`config.mk`:
```
export PLATFORM = asap7
export DESIGN_NAME = crc_frame_stream
export DESIGN_NICKNAME = d
export VERILOG_FILES = /design/src/rtl/crc_frame_stream.sv
export SDC_FILE = /design/constraint.sdc
export NUM_CORES = 1
export LEC_CHECK = 0
export BUFFER_PORTS_ARGS = -buffer_cell BUFx4_ASAP7_75t_R
export CAP_MARGIN = 20
export CELL_PAD_IN_SITES_DETAIL_PLACEMENT = 0
export CELL_PAD_IN_SITES_GLOBAL_PLACEMENT = 1
export CORE_MARGIN = 1
export CORE_UTILIZATION = 42
export CORNER = BC
export DETAILED_ROUTE_END_ITERATION = 10
export PLACE_DENSITY = 0.91
export RECOVER_POWER = 25
export SLEW_MARGIN = 20
export SYNTH_ARGS = -nofsm -noshare
export SYNTH_HDL_FRONTEND = slang
export SYNTH_SLANG_ARGS = --single-unit
```
`constraint.sdc`:
```
# times in ps, capacitances in fF
create_clock -name clk -period 260 [get_ports clk]
set_input_delay 0 -clock clk [delete_from_list [all_inputs] [get_ports clk]]
set_output_delay 0 -clock clk [all_outputs]
set_load 2 [all_outputs]
```
`src/rtl/crc_frame_stream.sv`:
```
// Streaming CRC framer: passes FRAME_LEN payload bytes, then appends the CRC MSB byte first.
// Define CRC_FRAME_STATS_EN to add the 16-bit frame_count output.
module crc_frame_stream #(
  parameter int              CRC_W      = 8,
  parameter logic [CRC_W-1:0] POLYNOMIAL = 8'h07,
  parameter logic [CRC_W-1:0] INITIAL    = 8'hFF,
  parameter int              FRAME_LEN  = 8,
  parameter int              CNT_W      = 8
) (
  input  logic             clk,
  input  logic             reset,
  input  logic [7:0]       s_data,
  input  logic             s_valid,
  output logic             s_ready,
  output logic [7:0]       m_data,
  output logic             m_valid,
  input  logic             m_ready,
  output logic             m_last,
  output logic [CNT_W-1:0] byte_counter,
`ifdef CRC_FRAME_STATS_EN
  output logic [15:0]      frame_count,
`endif
  output logic [CRC_W-1:0] crc_o
);

  localparam int NB = CRC_W / 8;
  localparam logic [CNT_W-1:0] LAST_PL = CNT_W'(FRAME_LEN - 1);
  localparam logic [CNT_W-1:0] FLEN    = CNT_W'(FRAME_LEN);
  localparam logic [CNT_W-1:0] LAST_K  = CNT_W'(NB - 1);

  typedef enum logic {ST_PAYLOAD, ST_CRC} state_t;

  state_t           state_q, state_d;
  logic [CRC_W-1:0] crc_q;
  logic [CNT_W-1:0] cnt_q;
  logic [CNT_W-1:0] k;
  logic [7:0]       crc_byte;
  logic             fire;

  function automatic logic [CRC_W-1:0] next_crc(
    input logic [CRC_W-1:0] c,
    input logic [7:0]       d
  );
    logic [CRC_W-1:0] r;
    logic             fb;
    r = c;
    for (int i = 7; i >= 0; i--) begin
      fb = r[CRC_W-1] ^ d[i];
      r  = {r[CRC_W-2:0], 1'b0} ^ (fb ? POLYNOMIAL : '0);
    end
    return r;
  endfunction

  // Select the CRC byte for the current tail position, MSB byte first
  always_comb begin
    k        = cnt_q - FLEN;
    crc_byte = '0;
    for (int i = 0; i < NB; i++) begin
      if (k == CNT_W'(i)) crc_byte = crc_q[CRC_W-1-8*i -: 8];
    end
  end

  // State register
  always_ff @(posedge clk or posedge reset) begin
    if (reset) state_q <= ST_PAYLOAD;
    else       state_q <= state_d;
  end

  // Next state and handshake outputs; both sides are held idle in reset
  always_comb begin
    state_d = state_q;
    s_ready = 1'b0;
    m_valid = 1'b0;
    m_data  = s_data;
    m_last  = 1'b0;
    fire    = 1'b0;
    unique case (state_q)
      ST_PAYLOAD: begin
        m_valid = s_valid & ~reset;
        s_ready = m_ready & ~reset;
        fire    = m_valid & m_ready;
        if (fire && cnt_q == LAST_PL) state_d = ST_CRC;
      end
      ST_CRC: begin
        m_valid = ~reset;
        m_data  = crc_byte;
        m_last  = (k == LAST_K);
        fire    = m_valid & m_ready;
        if (fire && m_last) state_d = ST_PAYLOAD;
      end
      default: state_d = ST_PAYLOAD;
    endcase
  end

  // Position counter and CRC accumulator; CRC re-seeds after the last tail byte
  always_ff @(posedge clk or posedge reset) begin
    if (reset) begin
      cnt_q <= '0;
      crc_q <= INITIAL;
    end else if (fire) begin
      if (state_q == ST_PAYLOAD) begin
        crc_q <= next_crc(crc_q, s_data);
        cnt_q <= cnt_q + 1'b1;
      end else if (m_last) begin
        crc_q <= INITIAL;
        cnt_q <= '0;
      end else begin
        cnt_q <= cnt_q + 1'b1;
      end
    end
  end

`ifdef CRC_FRAME_STATS_EN
  logic [15:0] frames_q;

  // Count completed frames, wrapping at 16 bits
  always_ff @(posedge clk or posedge reset) begin
    if (reset)              frames_q <= '0;
    else if (fire && m_last) frames_q <= frames_q + 16'd1;
  end

  assign frame_count = frames_q;
`endif

  assign byte_counter = cnt_q;
  assign crc_o        = crc_q;

endmodule

```
==> metrics.log, run 1 <==
INFO  metric setup_repair_after_global_routing_missed_its_margin = no
INFO  metric instances_no_fill = 221
INFO  metric mappedNetlistArea = around 18 sq um
INFO  metric postRouteAntennaNets = 0
INFO  metric viasPerCell = 5.69
INFO  metric post_dp_hpwl = 278 um
INFO  metric worstPathCellList = AND4x1 > AND5x2 > OAI21x1 > AOI21x1 > OA22x2
INFO  metric placed_cells = 215
INFO  metric placement.io_buffers = 38
INFO  metric synth_compound_gate_area_share = 0.201
INFO  metric report.final.slew_viol_count = 0
INFO  metric number_of_violations_of_the_max_capacitance_limit = 0
INFO  metric run_status = finished clean
INFO  metric leakage = between 0.01 and 0.015 uW
INFO  metric drt_iter0_markers = 3
INFO  metric effective_utilization_at_floorplan = 0.445
INFO  metric hold_viol_final = 0
INFO  metric holdCritPathClass = input pin to asynchronous set/reset pin
INFO  metric die_width = 8.51 um
INFO  metric grt_pass1_vias = 1,264
INFO  metric routed-via-count = 1,257
INFO  metric cts.repair.resized = 0
INFO  metric period_utilization_post_route = 0.830
INFO  metric wl_m3 = 165 um
INFO  metric critical_path_peak_fanout = 12
INFO  metric crit_path_max_incr_delay = between 50 and 60 ps
INFO  metric grt_first_pass_wirelength = 550 um
INFO  metric clk-insertion-delay-late = approximately 32 ps
INFO  metric worst_r2r_endpoint = crc_o[6]
INFO  metric clk_pin_slew = 22 ps
INFO  metric worst_ir_drop_vdd = 6.82 mV
INFO  metric clock_skew = 2.64 ps
INFO  metric synth_seq_cells = 17
INFO  metric drive_above_1_share = 0.480
INFO  metric cts_sinks = 17
INFO  metric critPathRequiredTime = between 200 and 300 ps
INFO  metric track_usage = 0.0603
INFO  metric grt_max_degree = 14
INFO  metric ioPinCount = 39
INFO  metric detailed_place.area = ~23 sq um
INFO  metric power.density_cell_area = slightly above 30,000 nW/um^2
INFO  metric timing.slew.headroom = 0.691
INFO  metric crit_path_start = byte_counter[4]
INFO  metric dr.pass1.iters = 2
INFO  metric die_height = between 8 and 9 um
INFO  metric synth-seq-area-share = 0.363
INFO  metric number_of_gates_on_the_worst_path_with_buffers_counted = 5
INFO  metric ys_types = 25
INFO  metric regToRegSetupSlack = 44 ps
INFO  metric achievable-frequency = 4640 MHz
INFO  metric simple_gate_area_share_of_the_yosys_netlist = 0.121
INFO  metric cp-start-kind = flip-flop
INFO  metric cp_data_arrival_time = 235 ps
INFO  metric worstMarginPinSlew = just under 100 ps
INFO  metric die_area = 72.3 sq um
INFO  metric timing_worst_setup_path_type = flip-flop to flip-flop
INFO  metric cts_made_buffers = 3
INFO  metric detail_route.drc_violations = 0
INFO  metric setup.worst_path.end_class = flip-flop
INFO  metric place.gp.congestion = 0.501
INFO  metric finalCoreUtilization = 0.599
INFO  metric std_cell_rows = 23
INFO  metric antenna_cells_inserted = 0
INFO  metric yosys_warnings = 1
INFO  metric tritoncts = built
INFO  metric synth_xor_xnor_area_share = 0.244
INFO  metric finalSetupTns = 0 ps
INFO  metric m4RoutedLength = approximately 37 um
INFO  metric top_flip_flop_cell_by_instance_count_after_synthesis = DFFASRHQNx1_ASAP7_75t_R
INFO  metric critPathSlowestCell = DFFASRHQNx1_ASAP7_75t_R
INFO  metric post_synth_fa_ha_maj_area_fraction = 0
INFO  metric fp.coreArea = 39.9 sq um
INFO  metric cts_max_path_buffers = 2
INFO  metric overflow = 0
INFO  metric design.final.nets = between 150 and 200
INFO  metric netlist_instances = 118
INFO  metric layout.cell_area.non_filler = between 20 and 25 sq um
INFO  metric cts_max_level = 1
INFO  metric combinational_family_with_the_most_area_after_synthesis = XOR/XNOR gates
INFO  metric r2r.worst_path.cells = 5
INFO  metric crit_buf_inv = 0
INFO  metric crit_path_end = crc_o[6]
INFO  metric clock_tree.root_cell = BUFx2_ASAP7_75t_R
INFO  metric postSynthAreaPerCell = around 0.15 sq um
INFO  metric crit-reg2reg-launch = byte_counter[4]
INFO  metric syn_to_final_growth = 34.5%
INFO  metric timing.final.setup_violations = 0
INFO  metric crit_family = simple AND/OR/NAND/NOR gates
INFO  metric detail_route.wl_per_cell = about 1.5 um
INFO  metric layout_min_cycle_time = between 200 and 250 ps
INFO  metric totalWireLength = 338 um
INFO  metric routedLengthm2 = 126 um
INFO  metric ys_async_sr_fraction = 1.00
==> metal layers <==
metal / part of all wire / GRT usage / vias up
M7: 0 / 0 / -
M2: 0.37 / 0.123 / 682
M1: - / - / 491
M4: 0.11 / 0.0262 / 16
M5: 0.027 / 0.0175 / 0
M3: 0.49 / 0.127 / 68
M6: 0 / 0 / 0
==> worst min-delay path by stage <==
stage | start | endpoint | slack [ps] | depth (start not counted)
after floorplan | m_ready | s_ready | 13 | 1
after global placement | reset | byte_counter[0] | 16 | 2
after detailed placement | reset | byte_counter[0] | 16 | 2
after CTS | m_ready | state_q | 4 | 4
after global routing | m_ready | state_q | 5 | 4
final | reset | byte_counter[2] | 4 | 4
==> cell usage after synthesis, types with 2 or more instances <==
| master | instances | area share |
|---|---|---|
| OA22x2_ASAP7_75t_R | 3 | 0.025 |
| BUFx2_ASAP7_75t_R | 3 | 0.012 |
| XNOR2x2_ASAP7_75t_R | 21 | 0.19 |
| AOI22x1_ASAP7_75t_R | 5 | 0.041 |
| INVx1_ASAP7_75t_R | 20 | 0.049 |
| OR3x1_ASAP7_75t_R | 3 | 0.015 |
| OAI21x1_ASAP7_75t_R | 3 | 0.020 |
| XOR2x2_ASAP7_75t_R | 6 | 0.054 |
| AND3x1_ASAP7_75t_R | 2 | 0.0098 |
| AND2x2_ASAP7_75t_R | 5 | 0.025 |
| OR4x1_ASAP7_75t_R | 2 | 0.011 |
| AOI21x1_ASAP7_75t_R | 4 | 0.026 |
| AND4x1_ASAP7_75t_R | 3 | 0.017 |
| DFFASRHQNx1_ASAP7_75t_R | 17 | 0.36 |
| NAND2x1_ASAP7_75t_R | 4 | 0.020 |
| AO22x1_ASAP7_75t_R | 8 | 0.059 |
==> per-stage QoR <==
step	total power, uW	setup WS [ps]	hold WS [ps]
after global placement	675	50.9	16.1
after floorplan	571	71.3	13.1
final	726	44.3	4.34
after global routing	749	39.0	4.58
after CTS	730	45.1	4.02
after detailed placement	677	48.5	16.4
==> flip-flops by register name, indices dropped and copies added (netlist names) <==
name / flops
crc_o: 8
state_q: 1
byte_counter: 8
==> where the power goes <==
part	leakage [uW]	switching (uW)	total [uW]	internal, uW
Combinational	0.0111	181	475	293
Clock	0.000174	30.4	51.0	20.6
Sequential	0.00203	49.4	200	151
Total	0.0133	261	726	464
==> worst register-to-register path: stages (launching register included) <==
cell and delay, ps:
DFFASRHQNx1_ASAP7_75t_R 57, AND4x1_ASAP7_75t_R 33, AND5x2_ASAP7_75t_R 43, OAI21x1_ASAP7_75t_R 33, AOI21x1_ASAP7_75t_R 18, OA22x2_ASAP7_75t_R 19
==> kinds of logic after synthesis <==
family,Yosys count
AO/OA/AOI/OAI,27
XOR/XNOR,27
buffers and inverters,25
flip-flops,17
other,1
AND/OR/NAND/NOR,21
==> cell type report <==
type	count	area, sq um
Fill cell	243	16.0
Sequential cell	17	6.44
Inverter	21	0.933
Timing Repair Buffer	41	4.10
Clock buffer	4	0.292
Tap cell	46	1.34
Multi-Input combinational cell	75	10.0
Tie cell	17	0.744
==> repair_timing <==
item                      CTS  global route
hold endpoints to repair    5             0
setup buffers               0             0
hold buffers                2             0
==> placed cells by master, fill, tap and decap left out, types with 4 or more instances in the layout <==
cell                     synthesis  routed
AO22x1_ASAP7_75t_R               8       8
TIEHIx1_ASAP7_75t_R              1      17
INVx1_ASAP7_75t_R               20      20
AND2x2_ASAP7_75t_R               5       5
AOI22x1_ASAP7_75t_R              5       5
AOI21x1_ASAP7_75t_R              4       4
XNOR2x2_ASAP7_75t_R             21      21
NAND2x1_ASAP7_75t_R              4       4
BUFx4_ASAP7_75t_R                0      38
DFFASRHQNx1_ASAP7_75t_R         17      17
BUFx2_ASAP7_75t_R                3       7
XOR2x2_ASAP7_75t_R               6       6
Note: power is estimated with default switching activity, not from simulation.
==> run 2, diff against run 1 <==
==> constraint.sdc (replaced) <==
# times in ps, capacitances in fF
create_clock -name clk -period 220 [get_ports clk]
set_input_delay 0 -clock clk [delete_from_list [all_inputs] [get_ports clk]]
set_output_delay 0 -clock clk [all_outputs]
set_load 2 [all_outputs]
==> metrics.log, run 2 (same netlist as run 1, synthesis figures left out) <==
INFO  metric run_status = finished clean
INFO  metric syn_to_final_growth = 37.2%
INFO  metric clk-insertion-delay-late = 34 ps (about the same)
INFO  metric effective_utilization_at_floorplan = 0.445 (unchanged)
INFO  metric placed_cells = 218 (+1.4%)
INFO  metric track_usage = 0.0614 (+0.00113)
INFO  metric clk_pin_slew = 23 ps (about the same)
INFO  metric worstPathCellList = AND4x1 > AND5x2 > BUFx3 > AO22x1 > BUFx4
INFO  metric worstMarginPinSlew = 98.5 ps (-0.212 ps)
INFO  metric grt_max_degree = 18 (+4)
INFO  metric cts_max_level = 1 (unchanged)
INFO  metric routed-via-count = 1,249 (-0.64%)
INFO  metric sw_frac_of_total = 0.350 (-0.00997)
INFO  metric routedLengthm2 = 119 um (-5.6%)
INFO  metric setup_repair_after_global_routing_missed_its_margin = no
INFO  metric period_utilization_post_route = 0.937
INFO  metric die_height = 8.51 um (unchanged)
INFO  metric cts_sinks = 17 (unchanged)
INFO  metric hold_viol_final = 0 (unchanged)
INFO  metric comb_power_share = 0.643 (-0.011)
INFO  metric design.final.nets = 192 (+2.1%)
INFO  metric number_of_violations_of_the_max_capacitance_limit = 0 (unchanged)
INFO  metric totalWireLength = 338 um (unchanged)
INFO  metric grt_pass1_vias = 1,244 (-1.6%)
INFO  metric place.gp.congestion = 0.498 (-0.60%)
INFO  metric critPathSlowestCell = DFFASRHQNx1_ASAP7_75t_R
INFO  metric wl_m3 = 161 um (-2.4%)
INFO  metric placement.io_buffers = 38 (unchanged)
INFO  metric final_cell_mix = BUFx4_ASAP7_75t_R, XNOR2x2_ASAP7_75t_R, INVx1_ASAP7_75t_R
INFO  metric instances_no_fill = 225 (+1.8%)
INFO  metric share_seq_of_total_power = 0.260 (-0.016)
INFO  metric antenna_cells_inserted = 0 (unchanged)
INFO  metric clock_skew = 2.88 ps (+0.239 ps)
INFO  metric timing_worst_setup_path_type = flip-flop to output pin
INFO  metric finalSetupTns = 0 ps (unchanged)
INFO  metric cp-start-kind = flip-flop
INFO  metric timing.slew.headroom = 0.692 (about the same)
INFO  metric ioPinCount = 39 (unchanged)
INFO  metric timing.final.setup_violations = 0 (unchanged)
INFO  metric setup.worst_path.end_class = output pin
INFO  metric postRouteAntennaNets = 0 (unchanged)
INFO  metric critical_path_peak_fanout = 11 (-1)
INFO  metric cp_data_arrival_time = 206 ps (-29 ps)
INFO  metric std_cell_rows = 23 (unchanged)
INFO  metric post_cts.repair.setup_buffers = 0 (unchanged)
INFO  metric layout_min_cycle_time = 206 ps
INFO  metric cts.repair.resized = 0 (unchanged)
INFO  metric worst_ir_drop_vdd = 9.44 mV (+38%)
INFO  metric internal_power = 578 uW (+25%)
INFO  metric critPathRequiredTime = 220 ps (-60 ps)
INFO  metric net-switching-power = 311 uW (+19%)
INFO  metric cts_max_path_buffers = 2 (unchanged)
INFO  metric cts_made_buffers = 3 (unchanged)
INFO  metric detail_route.wl_per_cell = 1.50 um (-1.8%)
INFO  metric final_common_cell = BUFx4_ASAP7_75t_R
INFO  metric drive_above_1_share = 0.492 (+0.0116)
INFO  metric achievable-frequency = between 4000 and 5000 MHz
INFO  metric clockPowerShare = 0.098 (+0.028)
INFO  metric m4RoutedLength = 43 um (+16%)
INFO  metric detail_route.drc_violations = 0 (unchanged)
INFO  metric leakage = 0.0138 uW (+4.1%)
INFO  metric die_area = 72.3 sq um (unchanged)
INFO  metric drt_iter0_markers = 22 (+19)
INFO  metric crit_path_max_incr_delay = 50 ps (-7 ps)
INFO  metric overflow = 0 (unchanged)
INFO  metric viasPerCell = 5.55 (-2.4%)
INFO  metric dr.pass1.iters = 2 (unchanged)
INFO  metric clock_tree.root_cell = BUFx2_ASAP7_75t_R
INFO  metric report.final.slew_viol_count = 0 (unchanged)
INFO  metric tritoncts = built
INFO  metric holdCritPathClass = input pin to flip-flop
INFO  metric die_width = 8.51 um (unchanged)
INFO  metric grt_first_pass_wirelength = 549 um (-0.18%)
INFO  metric post_dp_hpwl = 276 um (-0.61%)
INFO  metric fp.coreArea = 39.9 sq um (unchanged)
INFO  metric power.density_cell_area = 36,500 nW/um^2 (+20%)
[run 2: timing repair]
item,in CTS,in global routing
endpoints found under the hold margin,2,0
hold buffers,3,0
endpoints found under the setup margin,0,0
[run 2: metrics by stage]
stage | hold WS, ps | total power (uW) | setup WS, ps | area [sq um] | util
final | 3.78 | 890 | 13.9 | 24.4 | 0.611
after global routing | 2.54 | 919 | 6.44 | 24.4 | 0.611
after CTS | 2.22 | 895 | 12.9 | 24.4 | 0.612
after detailed placement | 16.2 | 804 | 33.4 | 23.7 | 0.595
after global placement | 16.1 | 802 | 35.6 | 23.7 | 0.595
after floorplan | 13.1 | 675 | 31.3 | 18.5 | -
[run 2: critical path, delay by kind of cell (launching register included)]
kind                   cells  cell delay, ps
flip-flops                 1              50
buffers and inverters      2              38
AO/OA/AOI/OAI              1              19
AND/OR/NAND/NOR            2              63
[run 2: power groups by stage]
stage / logic, uW / clock network [uW] / registers, uW
4_1_cts: 575 / 88.8 / 231
2_1_floorplan: 450 / 0 / 225
5_1_grt: 592 / 92.5 / 234
3_3_place_gp: 569 / 0 / 233
6_report: 572 / 87.0 / 231
3_5_place_dp: 569 / 0 / 235
[run 2: path summary, 6_finish.rpt]
path	startpoint	endpoint	slack [ps]	cells after the start
hold / removal	m_ready	state_q	4	4
setup / recovery	byte_counter[5]	m_data[3]	14	5
setup reg to reg	state_q	byte_counter[7]	30	4
max in group asynchronous	reset	crc_o[4]	158	5
min in group asynchronous	reset	crc_o[2]	9	5
hold reg to reg	crc_o[3]	crc_o[3]	43	1
[run 2: metal layers]
| layer | vias up | global-route usage | share of wire |
|---|---|---|---|
| M6 | 0 | 0 | 0 |
| M2 | 659 | 0.125 | 0.35 |
| M5 | 0 | 0.0269 | 0.041 |
| M1 | 499 | - | - |
| M4 | 17 | 0.0280 | 0.13 |
| M3 | 74 | 0.122 | 0.48 |
| M7 | - | 0 | 0 |
[run 2: cell type report]
class                           instances  area, sq um
Clock buffer                            4        0.452
Fill cell                             219         15.5
Inverter                               21        0.933
Multi-Input combinational cell         75         10.0
Sequential cell                        17         6.44
Tap cell                               46         1.34
Tie cell                               17        0.744
Timing Repair Buffer                   45         4.43
==> run 3, diff against run 2 <==
--- a/config.mk
+++ b/config.mk
@@ -5,6 +5,7 @@
 export SDC_FILE = /design/constraint.sdc
 export NUM_CORES = 1
 export LEC_CHECK = 0
+export ABC_AREA = 1
 export BUFFER_PORTS_ARGS = -buffer_cell BUFx4_ASAP7_75t_R
 export CAP_MARGIN = 20
 export CELL_PAD_IN_SITES_DETAIL_PLACEMENT = 0
==> metrics.log, run 3 <==
INFO  metric track_usage = 0.0625 (+0.00109)
INFO  metric ys_async_sr_fraction = 1.00 (unchanged)
INFO  metric critical_path_peak_fanout = 10 (-1)
INFO  metric place.gp.congestion = 0.523 (+5.0%)
INFO  metric finalCoreUtilization = 0.566 (-0.0455)
INFO  metric synth_seq_cells = 17 (unchanged)
INFO  metric fp.coreArea = 49.7 sq um (+24%)
INFO  metric ioPinCount = 39 (unchanged)
INFO  metric detail_route.drc_violations = 0 (unchanged)
INFO  metric cts.repair.resized = 0 (unchanged)
INFO  metric antenna_cells_inserted = 0 (unchanged)
INFO  metric total_power = 1020 uW (+15%)
INFO  metric cts_max_path_buffers = 2 (unchanged)
INFO  metric hold_viol_final = 0 (unchanged)
INFO  metric crit_path_start = byte_counter[1]
INFO  metric power.density_cell_area = 36,400 nW/um^2 (-0.22%)
INFO  metric post_dp_hpwl = 331 um (+20%)
INFO  metric clock_skew = 2.44 ps (-0.433 ps)
INFO  metric syn_to_final_growth = 31.5%
INFO  metric grt_pass1_vias = 1,536 (+23%)
INFO  metric min_delay_worst_endpoint = byte_counter[7]
INFO  metric cp-start-kind = flip-flop
INFO  metric totalWireLength = 401 um (+19%)
INFO  metric holdCritPathClass = input pin to flip-flop
INFO  metric top_flip_flop_cell_by_instance_count_after_synthesis = DFFASRHQNx1_ASAP7_75t_R
INFO  metric leakage = 0.0166 uW (+20%)
INFO  metric ys_types = 28 (+12%)
INFO  metric placed_cells = 271 (+24%)
INFO  metric timing.final.setup_violations = 0 (unchanged)
INFO  metric postRouteAntennaNets = 0 (unchanged)
INFO  metric netlist_instances = 165 (+40%)
INFO  metric period_utilization_post_route = 0.943 (+0.00596)
INFO  metric timing_worst_setup_path_type = flip-flop to output pin
INFO  metric worst_ir_drop_vdd = 5.37 mV (-43%)
INFO  metric run_status = finished clean
INFO  metric cts_sinks = 17 (unchanged)
INFO  metric r2r.worst_path.cells = 7 (+3)
INFO  metric regToRegSetupSlack = 46 ps (+16 ps)
INFO  metric die_area = 83.4 sq um (+15%)
INFO  metric holdPathStages = 4 (unchanged)
INFO  metric tritoncts = built
INFO  metric setup.worst_path.end_class = output pin
INFO  metric drt_iter0_markers = 19 (-14%)
INFO  metric std_cell_rows = 26 (+13%)
INFO  metric number_of_violations_of_the_max_capacitance_limit = 0 (unchanged)
INFO  metric grt_max_degree = 19 (+1)
INFO  metric effective_utilization_at_floorplan = 0.430 (-0.0152)
INFO  metric worstHoldStart = s_valid
INFO  metric finalSetupTns = 0 ps (unchanged)
INFO  metric die_height = 9.13 um (+7.4%)
INFO  metric instances_no_fill = 279 (+24%)
INFO  metric viasPerCell = 5.66 (+1.9%)
INFO  metric final_common_cell = BUFx4_ASAP7_75t_R
INFO  metric worstMarginPinSlew = 70.8 ps (-27.8 ps)
INFO  metric placement.io_buffers = 38 (unchanged)
INFO  metric setup_repair_after_global_routing_missed_its_margin = no
INFO  metric routed-via-count = 1,578 (+26%)
INFO  metric detail_route.wl_per_cell = 1.44 um (-4.3%)
INFO  metric cts_made_buffers = 3 (unchanged)
INFO  metric grt_first_pass_wirelength = 698 um (+27%)
INFO  metric worst_r2r_endpoint = byte_counter[6]
INFO  metric overflow = 0 (unchanged)
INFO  metric cp_data_arrival_time = 207 ps (about the same)
INFO  metric synth.top_cells.by_area = DFFASRHQNx1_ASAP7_75t_R, AOI21x1_ASAP7_75t_R, NAND2x1_ASAP7_75t_R, XOR2x2_ASAP7_75t_R, AO21x1_ASAP7_75t_R
INFO  metric mappedNetlistArea = 21.4 sq um (+20%)
INFO  metric report.final.slew_viol_count = 0 (unchanged)
INFO  metric drive_above_1_share = 0.436 (-0.0555)
INFO  metric postSynthAreaPerCell = 0.129 sq um (-14%)
INFO  metric yosys_warnings = 1 (unchanged)
INFO  metric critPathRequiredTime = 220 ps (about the same)
INFO  metric clk-insertion-delay-late = 33 ps (about the same)
INFO  metric clock_tree.root_cell = BUFx2_ASAP7_75t_R
INFO  metric design.final.nets = 240 (+25%)
INFO  metric crit-reg2reg-launch = byte_counter[0]
INFO  metric cts_max_level = 1 (unchanged)
INFO  metric synth_top_cell_by_area = DFFASRHQNx1_ASAP7_75t_R
INFO  metric clk_pin_slew = 24 ps (about the same)
INFO  metric achievable-frequency = 4820 MHz (-0.63%)
INFO  metric yosysMostFrequentCell = AOI21x1_ASAP7_75t_R
INFO  metric layout_min_cycle_time = 207 ps (+1.31 ps)
INFO  metric synth_top_area_share = 0.302 (-0.0609)
INFO  metric final_cell_mix = BUFx4_ASAP7_75t_R, AOI21x1_ASAP7_75t_R, INVx1_ASAP7_75t_R
INFO  metric synth-seq-area-share = 0.302 (-0.0609)
INFO  metric synth.cells.most_frequent = AOI21x1_ASAP7_75t_R, INVx1_ASAP7_75t_R, NAND2x1_ASAP7_75t_R, DFFASRHQNx1_ASAP7_75t_R, AO21x1_ASAP7_75t_R
INFO  metric timing.slew.headroom = 0.779 (+0.0867)
INFO  metric dr.pass1.iters = 2 (unchanged)
INFO  metric die_width = 9.13 um (+7.4%)
[run 3: cell count changes in the layout (fill, tap and decap cells not counted), moves of 5 or more]
cell / delta
AOI21x1_ASAP7_75t_R: +19
XNOR2x2_ASAP7_75t_R: -15
NAND2x1_ASAP7_75t_R: +14
AO21x1_ASAP7_75t_R: +12
AO22x1_ASAP7_75t_R: -8
OA21x2_ASAP7_75t_R: +7
AOI22x1_ASAP7_75t_R: -5
NAND2x2_ASAP7_75t_R: +5
NOR2x1_ASAP7_75t_R: +5
[run 3: worst max-delay path: stages, from the launching register on]
cell and delay, ps:
DFFASRHQNx1_ASAP7_75t_R 57, NAND2x1_ASAP7_75t_R 19, NOR3x1_ASAP7_75t_R 15, NAND2x2_ASAP7_75t_R 16, OR2x6_ASAP7_75t_R 20, INVx4_ASAP7_75t_R 8
AO21x1_ASAP7_75t_R 17, BUFx4_ASAP7_75t_R 19
[run 3: timing repair]
item,CTS,global route
endpoints found under the setup margin,0,8
setup buffers,0,1
hold buffers,3,0
hold endpoints to repair,21,0
[run 3: final cells by class]
class | instances | area (sq um)
clock buffers | 4 | 0.452
fillers | 298 | 21.6
inverters | 28 | 1.39
multi-input cells | 116 | 13.1
flip-flops and latches | 17 | 6.44
well taps | 52 | 1.52
tie cells | 17 | 0.744
repair buffers | 45 | 4.43
[run 3: worst max path at each step]
stage | endpoint | depth (start not counted)
after floorplan | byte_counter[6] | 6
after global placement | m_data[3] | 7
after detailed placement | m_data[4] | 7
after CTS | m_data[4] | 7
after global routing | m_data[2] | 7
final | m_data[4] | 7
[run 3: power by group]
part	internal [uW]	total (uW)	switching, uW
Clock	49.1	89.0	39.9
Combinational	314	697	383
Sequential	183	236	53.2
[run 3: kinds of logic after synthesis]
logic type	count (synthesis)	share of synthesized area
AO/OA/AOI/OAI	49	0.248
XOR/XNOR	17	0.129
buffers and inverters	31	0.0819
flip-flops	17	0.302
other	1	0.00205
AND/OR/NAND/NOR	50	0.238
[run 3: per-layer routing]
layer	vias to the layer above	track usage	routed length [um]
M1	630	-	-
M5	0	0.0220	16
M6	0	0	0
M4	26	0.0182	29
M3	75	0.120	189
M2	847	0.144	165
M7	-	0	0
[run 3: per-stage QoR]
stage / area, sq um / setup WS, ps / hold slack [ps]
detailed placement: 27.4 / 43.0 / 27.7
finish: 28.1 / 12.6 / 3.14
floorplan: 22.1 / 51.9 / 7.64
CTS: 28.0 / 1.94 / 2.39
global route: 28.1 / 5.95 / 1.79
global placement: 27.4 / 45.2 / 27.6
